## src/rtl/mips_pkg.sv

```systemverilog
// Shared opcode/funct encodings, ALU codes and the E-stage control bundle
// used by the control decode pipeline.
package mips_pkg;

  localparam logic [5:0] OP_RTYPE = 6'd0;
  localparam logic [5:0] OP_J     = 6'd2;
  localparam logic [5:0] OP_BEQ   = 6'd4;
  localparam logic [5:0] OP_BNE   = 6'd5;
  localparam logic [5:0] OP_ADDI  = 6'd8;
  localparam logic [5:0] OP_SLTI  = 6'd10;
  localparam logic [5:0] OP_ANDI  = 6'd12;
  localparam logic [5:0] OP_ORI   = 6'd13;
  localparam logic [5:0] OP_LW    = 6'd35;
  localparam logic [5:0] OP_SW    = 6'd43;

  localparam logic [5:0] FN_MUL = 6'd24;
  localparam logic [5:0] FN_ADD = 6'd32;
  localparam logic [5:0] FN_SUB = 6'd34;
  localparam logic [5:0] FN_AND = 6'd36;
  localparam logic [5:0] FN_OR  = 6'd37;
  localparam logic [5:0] FN_SLT = 6'd42;

  localparam int ALU_CODE_W = 3;

  typedef enum logic [ALU_CODE_W-1:0] {
    ALU_AND = 3'd0,
    ALU_OR  = 3'd1,
    ALU_ADD = 3'd2,
    ALU_MUL = 3'd3,
    ALU_SUB = 3'd6,
    ALU_SLT = 3'd7
  } aluOp_t;

  typedef struct packed {
    logic   regWrite;
    logic   memToReg;
    logic   memWrite;
    logic   aluSrc;
    logic   regDst;
    aluOp_t aluOp;
    logic   isMul;
  } exCtrl_t;

  localparam exCtrl_t EX_BUBBLE = '{
    regWrite: 1'b0, memToReg: 1'b0, memWrite: 1'b0,
    aluSrc: 1'b0, regDst: 1'b0, aluOp: ALU_AND, isMul: 1'b0
  };

  // Immediate ALU ops all write the register file from the ALU with an immediate operand.
  function automatic exCtrl_t immCtrl(input aluOp_t op);
    exCtrl_t c;
    c          = EX_BUBBLE;
    c.regWrite = 1'b1;
    c.aluSrc   = 1'b1;
    c.aluOp    = op;
    return c;
  endfunction

endpackage

```

## src/rtl/ctrl_decode_comb.sv

```systemverilog
// Pure combinational main/ALU decoder. Unknown encodings collapse to an
// all-zero control word with the illegal flag raised.
module ctrl_decode_comb #(
  parameter int EN_EXT = 1
) (
  input  logic       instrValid,
  input  logic [5:0] op,
  input  logic [5:0] funct,
  output logic       branch,
  output logic       bne,
  output logic       jump,
  output logic       illegal,
  output logic       regWrite,
  output logic       memToReg,
  output logic       memWrite,
  output logic       aluSrc,
  output logic       regDst,
  output logic [2:0] aluCode,
  output logic       isMul
);
  import mips_pkg::*;

  exCtrl_t ctrl;
  logic    branchRaw;
  logic    bneRaw;
  logic    jumpRaw;
  logic    known;

  always_comb begin
    ctrl      = EX_BUBBLE;
    branchRaw = 1'b0;
    bneRaw    = 1'b0;
    jumpRaw   = 1'b0;
    known     = 1'b1;
    case (op)
      OP_LW: ctrl = '{regWrite: 1'b1, memToReg: 1'b1, memWrite: 1'b0,
                      aluSrc: 1'b1, regDst: 1'b0, aluOp: ALU_ADD, isMul: 1'b0};
      OP_SW: ctrl = '{regWrite: 1'b0, memToReg: 1'b0, memWrite: 1'b1,
                      aluSrc: 1'b1, regDst: 1'b0, aluOp: ALU_ADD, isMul: 1'b0};
      OP_ADDI: ctrl = immCtrl(ALU_ADD);
      OP_BEQ:  branchRaw = 1'b1;
      OP_J:    jumpRaw = 1'b1;
      OP_RTYPE: begin
        ctrl.regWrite = 1'b1;
        ctrl.regDst   = 1'b1;
        case (funct)
          FN_AND: ctrl.aluOp = ALU_AND;
          FN_OR:  ctrl.aluOp = ALU_OR;
          FN_ADD: ctrl.aluOp = ALU_ADD;
          FN_SUB: ctrl.aluOp = ALU_SUB;
          FN_SLT: ctrl.aluOp = ALU_SLT;
          FN_MUL: begin
            ctrl.aluOp = ALU_MUL;
            ctrl.isMul = 1'b1;
          end
          default: known = 1'b0;
        endcase
      end
      OP_BNE:  if (EN_EXT != 0) bneRaw = 1'b1;           else known = 1'b0;
      OP_ANDI: if (EN_EXT != 0) ctrl = immCtrl(ALU_AND); else known = 1'b0;
      OP_ORI:  if (EN_EXT != 0) ctrl = immCtrl(ALU_OR);  else known = 1'b0;
      OP_SLTI: if (EN_EXT != 0) ctrl = immCtrl(ALU_SLT); else known = 1'b0;
      default: known = 1'b0;
    endcase
    // Partial R-type fills must not leak out of an illegal funct.
    if (!known) begin
      ctrl      = EX_BUBBLE;
      branchRaw = 1'b0;
      bneRaw    = 1'b0;
      jumpRaw   = 1'b0;
    end
  end

  assign branch   = instrValid & branchRaw;
  assign bne      = instrValid & bneRaw;
  assign jump     = instrValid & jumpRaw;
  assign illegal  = instrValid & ~known;
  assign regWrite = ctrl.regWrite;
  assign memToReg = ctrl.memToReg;
  assign memWrite = ctrl.memWrite;
  assign aluSrc   = ctrl.aluSrc;
  assign regDst   = ctrl.regDst;
  assign aluCode  = ctrl.aluOp;
  assign isMul    = ctrl.isMul;

endmodule

```

## src/rtl/ctrl_decode_pipe.sv

```systemverilog
// Decode-stage control with a registered E stage, a multi-cycle multiply
// busy counter and a sticky illegal-instruction flag.
module ctrl_decode_pipe #(
  parameter int ALUCTRL_W = 3,
  parameter int MUL_LAT   = 4,
  parameter int EN_EXT    = 1
) (
  input  logic                 clk,
  input  logic                 rst_n,
  input  logic                 instr_valid_d,
  input  logic [5:0]           op_d,
  input  logic [5:0]           funct_d,
  input  logic                 stall_d,
  input  logic                 flush_e,
  output logic                 branch_d,
  output logic                 bne_d,
  output logic                 jump_d,
  output logic                 reg_write_e,
  output logic                 mem_to_reg_e,
  output logic                 mem_write_e,
  output logic                 alu_src_e,
  output logic                 reg_dst_e,
  output logic [ALUCTRL_W-1:0] alu_ctrl_e,
  output logic                 mul_busy,
  output logic                 illegal_d,
  output logic                 illegal_seen
);
  import mips_pkg::*;

  localparam int CNT_W = $clog2(MUL_LAT) + 1;

  logic                  decRegWrite;
  logic                  decMemToReg;
  logic                  decMemWrite;
  logic                  decAluSrc;
  logic                  decRegDst;
  logic [ALU_CODE_W-1:0] decAluCode;
  logic                  decIsMul;
  logic                  bubble;
  logic                  loadE;
  logic                  mulBusy;

  ctrl_decode_comb #(
    .EN_EXT(EN_EXT)
  ) uDecode (
    .instrValid(instr_valid_d),
    .op        (op_d),
    .funct     (funct_d),
    .branch    (branch_d),
    .bne       (bne_d),
    .jump      (jump_d),
    .illegal   (illegal_d),
    .regWrite  (decRegWrite),
    .memToReg  (decMemToReg),
    .memWrite  (decMemWrite),
    .aluSrc    (decAluSrc),
    .regDst    (decRegDst),
    .aluCode   (decAluCode),
    .isMul     (decIsMul)
  );

  // flush_e is deliberately outranked by mulBusy so an in-flight multiply survives.
  assign bubble = flush_e | stall_d | ~instr_valid_d | illegal_d;
  assign loadE  = ~mulBusy & ~bubble;

  always_ff @(posedge clk or negedge rst_n) begin
    if (!rst_n) begin
      reg_write_e  <= 1'b0;
      mem_to_reg_e <= 1'b0;
      mem_write_e  <= 1'b0;
      alu_src_e    <= 1'b0;
      reg_dst_e    <= 1'b0;
      alu_ctrl_e   <= '0;
    end else if (mulBusy) begin
      reg_write_e  <= reg_write_e;
      mem_to_reg_e <= mem_to_reg_e;
      mem_write_e  <= mem_write_e;
      alu_src_e    <= alu_src_e;
      reg_dst_e    <= reg_dst_e;
      alu_ctrl_e   <= alu_ctrl_e;
    end else if (bubble) begin
      reg_write_e  <= 1'b0;
      mem_to_reg_e <= 1'b0;
      mem_write_e  <= 1'b0;
      alu_src_e    <= 1'b0;
      reg_dst_e    <= 1'b0;
      alu_ctrl_e   <= '0;
    end else begin
      reg_write_e  <= decRegWrite;
      mem_to_reg_e <= decMemToReg;
      mem_write_e  <= decMemWrite;
      alu_src_e    <= decAluSrc;
      reg_dst_e    <= decRegDst;
      alu_ctrl_e   <= ALUCTRL_W'(decAluCode);
    end
  end

  generate
    if (MUL_LAT > 1) begin : gMulCnt
      logic [CNT_W-1:0] mulCnt;

      // Busy spans counter values MUL_LAT-1 down to 1, i.e. MUL_LAT-1 cycles.
      always_ff @(posedge clk or negedge rst_n) begin
        if (!rst_n) begin
          mulCnt <= '0;
        end else if (mulCnt != '0) begin
          mulCnt <= mulCnt - CNT_W'(1);
        end else if (loadE && decIsMul) begin
          mulCnt <= CNT_W'(MUL_LAT - 1);
        end
      end

      assign mulBusy = (mulCnt != '0);
    end else begin : gNoMulCnt
      assign mulBusy = 1'b0;
    end
  endgenerate

  assign mul_busy = mulBusy;

  always_ff @(posedge clk or negedge rst_n) begin
    if (!rst_n) begin
      illegal_seen <= 1'b0;
    end else if (illegal_d) begin
      illegal_seen <= 1'b1;
    end
  end

endmodule
```

## config.mk

```make
export PLATFORM = ihp-sg13g2
export DESIGN_NAME = ctrl_decode_pipe
export DESIGN_NICKNAME = d
export VERILOG_FILES = /design/src/rtl/mips_pkg.sv /design/src/rtl/ctrl_decode_comb.sv /design/src/rtl/ctrl_decode_pipe.sv
export SDC_FILE = /design/constraint.sdc
export NUM_CORES = 1
export LEC_CHECK = 0
export BUFFER_PORTS_ARGS = -buffer_cell sg13g2_buf_2
export CORE_MARGIN = 20
export CORE_UTILIZATION = 25
export CTS_BUF_LIST = sg13g2_buf_4
export CTS_CLUSTER_SIZE = 8
export DETAILED_ROUTE_END_ITERATION = 10
export PLACE_DENSITY = 0.5
export SYNTH_ARGS = -nofsm -noshare
export SYNTH_HDL_FRONTEND = slang
export SYNTH_HIERARCHICAL = 1
export SYNTH_SLANG_ARGS = --single-unit
```

## constraint.sdc

```tcl
create_clock -name clk -period 1.04 [get_ports clk]
set_input_delay 0.156 -clock clk [delete_from_list [all_inputs] [get_ports clk]]
set_output_delay 0.156 -clock clk [all_outputs]
set_load 0.01 [all_outputs]
```

# After elaboration in Yosys (flattened, before gate mapping)
# Cells that the tools add are included.
# W data, S select, Z words.
# word_totals
reg_bits	12
input_bits	17
out_inout_bits	14
elab_cells	67
# classes
n_addsub	1
eq_ne	15
mux	22
bitwise	12
reduce_logical	9
# ops
cell	count
$eq A6 B6 Y1 const B	7
$eq A6 B4 Y1 const B	4
$pmux W5 S4	1
$pmux W3 S5	1
$mux W1	14
$eq A6 B3 Y1 const B	2
$reduce_or A6 Y1	2
$mux W3	3
$mux W9	1
$pmux W3 S3	1
$reduce_or A9 Y1	1
$eq A6 B2 Y1 const B	1
$eq A6 B5 Y1 const B	1
$logic_not A6 Y1	1
$and A1 B1 Y1	5
$not A1 Y1	4
$reduce_or A4 Y1	1
$or A1 B1 Y1	3
$reduce_bool A3 Y1	1
$reduce_or A3 Y1	1
$sub A3 B1 Y3 const B	1
$pmux W1 S2	1
$reduce_bool A2 Y1	1
$logic_and A1 B1 Y1	1

# Longest topological paths before layout
# Gate-level depths: netlist of run 1.
# depth
depth_word	12
depth_mapped	8
ltp_nobuf	6

# By module
# The synthesis of run 1 kept the hierarchy.
# modules_own_cells
mod	instances	cells_per_inst	area_each_um2	seq_area_each_um2
ctrl_decode_pipe	1	53	988.8	587.9
ctrl_decode_comb	1	64	674.9	0.0

# Worst setup path after synthesis of run 1
# Ideal clock, no wire load.
# synth_path
path_type	input -> register
from	input port op_d[0]
to	register mem_to_reg_e
setup_ns	0.128
arrival_time_ns	1.045
required_time_ns	0.912
slack_ns	-0.133
stages	8
n_path_buf	2
path_cell_list	buf_8 or4_1 nor2_2 a22oi_1 and3_1 or4_1 buf_4 o21ai_1
# synth_via
elab_chain_len	7
word_cells_on_any_way	19
classes_between	9 x eq/ne; 4 x mux; 3 x bitwise; 3 x reduce/logical
# synth_rtl
element	line	rtl
start, declared	ctrl_decode_pipe.sv:11	input logic [5:0] op_d,
$eq A6 B3 Y1, or another cell as far along	ctrl_decode_comb.sv:35	case (op)
$reduce_or A9 Y1 (no line)	-	
$pmux W1 S2 *	ctrl_decode_comb.sv:35	
$not A1 Y1 *	ctrl_decode_comb.sv:77	assign illegal = instrValid & ~known;
$and A1 B1 Y1 *	ctrl_decode_comb.sv:77	
named net illegal_d	ctrl_decode_pipe.sv:25	output logic illegal_d,
$or A1 B1 Y1 *	ctrl_decode_pipe.sv:63	assign bubble = flush_e | stall_d | ~instr_valid_d | illegal_d;
$mux W1 *	ctrl_decode_pipe.sv:81	end else if (bubble) begin
end signal, assigned	ctrl_decode_pipe.sv:76	mem_to_reg_e <= mem_to_reg_e;
end signal, assigned	ctrl_decode_pipe.sv:90	mem_to_reg_e <= decMemToReg;
end, declared	ctrl_decode_pipe.sv:19	output logic mem_to_reg_e,
# The timed path passes the listed nets; every way through them passes the cells marked *.
# A chain may end at the register's enable or synchronous reset.

# Final worst setup path of run 1
# layout_path
from	input port funct_d[5]
to	output port illegal_d
# layout_via
elab_chain_len	6
word_cells_on_any_way	11
classes_between	6 x eq/ne; 2 x mux; 2 x bitwise; 1 x reduce/logical
# layout_rtl
element	line	rtl
start, declared	ctrl_decode_pipe.sv:12	input logic [5:0] funct_d,
$eq A6 B6 Y1 / $eq A6 B5 Y1 (equally long branches)	ctrl_decode_comb.sv:46	case (funct)
$reduce_or A6 Y1 (no line) *	-	
$mux W1 *	ctrl_decode_comb.sv:46	
$pmux W1 S2 *	ctrl_decode_comb.sv:35	
$not A1 Y1 *	ctrl_decode_comb.sv:77	
$and A1 B1 Y1 *	ctrl_decode_comb.sv:77	
end, declared	ctrl_decode_pipe.sv:25	
# Every way passes the cells marked *; elsewhere a longest branch is shown, timed or not.

==> results of run 1 <==
timing repair:
item,CTS,global route
setup buffers,11,2
pin swaps,6,14
resized for setup,10,15
setup endpoints to repair,13,14
cells in the mapped netlist (all sizes together):
library cell | number | area (um2)
a21oi | 3 | 27.2
nor2b | 4 | 36.3
inv | 5 | 27.2
nand4 | 1 | 10.9
dfrbpq | 12 | 588
buf | 7 | 107
a221oi | 1 | 14.5
nor2 | 8 | 65.3
a21o | 1 | 12.7
or2 | 4 | 39.9
nand2 | 13 | 94.3
and2 | 3 | 27.2
o21ai | 16 | 145
nand2b | 9 | 81.6
nor4 | 7 | 76.2
or3 | 4 | 56.2
nand3 | 1 | 9.07
nand3b | 9 | 114
mux2 | 2 | 38.1
or4 | 3 | 45.4
a22oi | 2 | 21.7
and3 | 2 | 25.4
kinds of logic (layout without fill, tap and decap cells):
family	after synthesis	in the layout
buffers and inverters	12	94
muxes	2	2
AOI/OAI and AO/OA	23	23
and+or+nand+nor	68	68
DFF	12	12
power breakdown:
group	internal, mW	switching [mW]
Combinational	0.114	0.0774
Clock	0.106	0.0896
Sequential	0.618	0.000269
Total	0.838	0.167
critical path, cell delays in order:
cell and delay, ps:
buf_2 60, buf_1 70, nor2b_2 90, mux2_2 140
a22oi_1 100, and3_1 140, buf_2 90, buf_8 70
through the flow:
step,std cells,power [mW]
2_1_floorplan,117,0.693
5_1_grt,199,1.04
4_1_cts,198,0.977
3_5_place_dp,184,0.759
6_report,199,1.01
3_3_place_gp,184,0.756
layout by cell type, fill, tap and decap left out, types with 4 or more instances in the layout:
cell,n
buf_1,46
buf_2,28
o21ai_1,16
nand2_1,12
dfrbpq_1,12
nand3b_1,9
nand2b_1,9
buf_8,7
inv_1,5
buf_4,5
nor2_1,5
nor4_1,4
routing by layer:
metal | wire, um | part of all wire
Metal3 | 1880 | 0.44
Metal2 | 2300 | 0.54
Metal5 | 0 | 0
Metal4 | 87 | 0.020
final cells by class:
cell class / instances / area [um2] / share of cell area
Timing Repair Buffer: 86 / 918 / 0.358
Clock buffer: 3 / 43.5 / 0.0170
Multi-Input combinational cell: 93 / 991 / 0.386
Sequential cell: 12 / 588 / 0.229
Inverter: 5 / 27.2 / 0.0106
registers in the layout (all words and copies together) (netlist names):
| register | cells |
|---|---|
| mem_write_e | 1 |
| mem_to_reg_e | 1 |
| alu_ctrl_e | 3 |
| reg_dst_e | 1 |
| reg_write_e | 1 |
| illegal_seen | 1 |
| alu_src_e | 1 |
| gMulCnt.mulCnt | 3 |
path summary, 6_finish.rpt:
path / start / end / cells after the start
setup reg to reg: gMulCnt.mulCnt[0] / reg_write_e / 4
min in group clk: alu_ctrl_e[2] / alu_ctrl_e[2] / 2
setup / recovery: funct_d[5] / illegal_d / 8
hold reg to reg: alu_ctrl_e[2] / alu_ctrl_e[2] / 2
max in group asynchronous: rst_n / gMulCnt.mulCnt[0] / 2
hold / removal: rst_n / mem_write_e / 1
==> metrics.yaml, run 1 <==
status: "finished with violations"
violations: "negative setup slack"
synth_mux_area_frac: 0.0229
grt_pass1_vias: 1144
antenna_found_initial: 0
ir_worst_vdd_mv: 1.29
setup_viol: 1
worstPathArrival_ps: 920
ys_seq_area_frac: 0.353
die_w_um: 122
grtUsageTotal: 0.0397
drt-total-wl_um: 4270
post_drt_wl_per_cell_um: 21.5
whs_ps: 188
clockBufferDepth: 2
grt_max_degree: 9
cap_violations: 0
synth-xor-area-share: 0
clk_latency_ps: 170
end_kind: "output pin"
clock.fmax_mhz: 934
cts_tree: "done"
hold_violations: 0
syn-num-nets: 134
fp.dieArea_um2: 14800
portBuffers: 30
fin_ws_ps: -31.1
core_um2: 6130
holdBufCountCts: 0
vias: 1055
ys_ff_latch: 12
htree_levels: 1
io_pins: 31
layout_min_cycle_time_ps: 1070
setup_tns_ps: -31.1
fin_area_um2: 2570
post-route-util: 0.419
drt_pass1_iterations: 4
cts_root_buf: "buf_4"
gp_congestion: 0.513
drc: 0
start_util: 0.271
cts_buffers: 3
die_h_um: 122
rows: 20
layout.nets: 218
pre_cts_ws_ps: -248
yosys.area_share.simple: 0.410
cts.sinks: 12
grt_first_pass_wirelength_um: 6590
critical_path_class: "in -> out"
timing.final.crit_share: 1.03
use_metal3: 0.0596
syn_area_per_cell_um2: 14.2
r2r_setup_slack_ps: 190
diodes: 0
grtUsagemetal2: 0.104
grt_busiest_layer: "Metal2"
crit_required_ps: 880
synth_comb_area_leader: "simple AND/OR/NAND/NOR gates"
yosysWarningCount: 4
netlist_instances: 117
relSlewSlack: 0.914
powerDensity_nw_per_um2: 392
grt_overflow_total: 0
fillers: 416
start_kind: "input port"
synth_area_um2: 1660
grtUsagemetal4: 0.000979
ys_types: 30
rsz0062_at_grt: "yes"
finalMaxSlewViolations: 0
post-dp-hpwl_um: 3380
path_max_fanout: 2
worst_pin_slew_ps: 216
clk_pin_slew_worst_paths_ps: 40
nWellTaps: 0
drive_gt1_frac: 0.296
clock_skew_ps: 2.31
hold_class: "in -> async"
ant_nets: 0
drtIter0Drc: 64
drv_fanout: 0
via_per_inst: 5.30
synth_compound_area_frac: 0.133
leakage_nw: 234
dpl_cell_area_um2: 2160
syn2layout_area_growth_pct: 54.3
Power figures use the tool's default switching activity.
==> run 2: changes to the inputs <==
--- a/config.mk
+++ b/config.mk
@@ -6,12 +6,14 @@
 export NUM_CORES = 1
 export LEC_CHECK = 0
 export BUFFER_PORTS_ARGS = -buffer_cell sg13g2_buf_2
+export CELL_PAD_IN_SITES_DETAIL_PLACEMENT = 1
+export CELL_PAD_IN_SITES_GLOBAL_PLACEMENT = 1
 export CORE_MARGIN = 20
-export CORE_UTILIZATION = 25
+export CORE_UTILIZATION = 37
 export CTS_BUF_LIST = sg13g2_buf_4
 export CTS_CLUSTER_SIZE = 8
 export DETAILED_ROUTE_END_ITERATION = 10
-export PLACE_DENSITY = 0.5
+export PLACE_DENSITY = 0.84
 export SYNTH_ARGS = -nofsm -noshare
 export SYNTH_HDL_FRONTEND = slang
 export SYNTH_HIERARCHICAL = 1
==> run 2 against run 1 <==
Net effect:
- the run still ends with negative setup slack unresolved
- sequential power hardly changed
- clock power hardly changed
- clock skew is 0.70 ps lower
- setup slack worse by 46 ps
- count of clock-buffer cells in the layout stayed put
- final area is 8.1% lower
- critical path depth stayed put
- total power is 3.0% lower
- die area is 22% lower
- hold slack better by 8.2 ps
- register-to-register slack worse by 30 ps
- global-route usage is 1.7 points higher
==> metrics.yaml, run 2 (same netlist as run 1, synthesis figures left out) <==
use_metal3: 0.0741
drv_fanout: 0
drt-total-wl_um: 4530
fin_ws_ps: -77.6
seq_power_share: 0.634
layout_min_cycle_time_ps: 1120
swShare: 0.168
fin_area_um2: 2360
rows: 17
clk_latency_ps: 170
die_w_um: 107
start_util: 0.388
drt_pass1_iterations: 4
crit_required_ps: 880
share_comb_of_total_power: 0.168
core_um2: 4290
gp_congestion: 0.533
portBuffers: 30
grt_overflow_total: 0
grt_max_degree: 9
wl_metal3_um: 1720
p_sw_mw: 0.163
end_kind: "output pin"
worst_pin_slew_ps: 189
post_drt_wl_per_cell_um: 23.6
top_regs: "alu_ctrl_e: 3 flops, gMulCnt.mulCnt: 3 flops"
die_h_um: 107
cts_root_buf: "buf_4"
powerDensity_nw_per_um2: 413
grtUsageTotal: 0.0571
pre_cts_ws_ps: -247
final_common_cell: "buf_1"
ir_worst_vdd_mv: 0.828
metal4_length_um: 78
ant_nets: 0
timing.final.crit_share: 1.07
io_pins: 31
via_per_inst: 5.71
path_max_fanout: 2
hold_class: "in -> async"
drtIter0Drc: 69
layout.nets: 211
nWellTaps: 0
critical_path_class: "in -> out"
fp.dieArea_um2: 11500
most-common-layout-cells: "43 x buf_1, 31 x buf_2, 16 x o21ai_1, 13 x nand2_1, 12 x dfrbpq_1"
clk_pin_slew_worst_paths_ps: 40
drc: 0
cts.sinks: 12
grt_pass1_vias: 1154
start_kind: "input port"
post-dp-hpwl_um: 3750
cts_buffers: 3
clock.fmax_mhz: 895
syn2layout_area_growth_pct: 41.8
status: "finished with violations"
cap_violations: 0
leakage_nw: 111
cts_tree: "done"
setup_viol: 14
clock_skew_ps: 1.60
violations: "negative setup slack"
worstPathArrival_ps: 960
dpl_cell_area_um2: 2160
relSlewSlack: 0.925
rsz0062_at_grt: "yes"
crit_start: "funct_d[3]"
power.internal_mw: 0.812
grtUsagemetal4: 0
rr_startpoint: "gMulCnt.mulCnt[0]"
pwr-share-clk: 0.198
drive_gt1_frac: 0.255
diodes: 0
rr_worst_depth: 4
fillers: 331
grtUsagemetal2: 0.167
htree_levels: 1
clockBufferDepth: 2
grt_first_pass_wirelength_um: 7200
wl_metal2_um: 2720
antenna_found_initial: 0
finalMaxSlewViolations: 0
vias: 1096
hold_violations: 0
grt_busiest_layer: "Metal2"
-- run 2: metal layers --
| metal | up-vias | share of wire |
|---|---|---|
| Metal1 | 573 | - |
| Metal2 | 510 | 0.60 |
| Metal3 | 13 | 0.38 |
| Metal4 | 0 | 0.017 |
| Metal5 | - | 0 |
-- run 2: through the flow --
step,utilization,total power [mW],hold WS [ps],cells,setup TNS [ps]
final,0.550,0.975,196,192,-520
after floorplan,-,0.693,253,117,-1070
after detailed placement,0.504,0.763,278,182,-2650
after global placement,0.504,0.754,273,182,-1850
after CTS,0.550,0.976,197,192,-386
after global routing,0.550,1.01,198,192,-1740
-- run 2: path summary, 6_finish.rpt --
kind,end,slack (ps)
max,illegal_d,-80
min,mem_write_e,200
min reg2reg,mem_write_e,290
max in group asynchronous,alu_ctrl_e[1],650
min in group clk,mem_write_e,290
max reg2reg,mem_to_reg_e,160
-- run 2: power by group through the flow --
stage / combinational, mW / clock (mW) / sequential (mW)
final: 0.164 / 0.193 / 0.618
after global routing: 0.179 / 0.210 / 0.617
after CTS: 0.160 / 0.198 / 0.618
after detailed placement: 0.137 / 0 / 0.626
after global placement: 0.129 / 0 / 0.626
after floorplan: 0.0675 / 0 / 0.626
-- run 2: what timing repair did --
item / 4_1_cts / 5_1_grt
pin swaps: 3 / 3
hold buffers: 0 / 0
setup endpoints to repair: 14 / 14
gates resized for setup: 9 / 0
setup buffers: 7 / 1
cloned: 0 / 0
-- run 2: critical path: stages --
cell and delay [ps]:
buf_2 60, buf_1 80, nand2b_1 60, mux2_2 190
a22oi_1 100, and3_1 140, buf_1 80, buf_2 80
-- run 2: area by class of cell --
class,count,area [um2],share of cell area
flip-flops and latches,12,588,0.249
multi-input cells,93,945,0.401
inverters,5,27.2,0.0115
repair buffers,79,755,0.320
clock buffers,3,43.5,0.0185
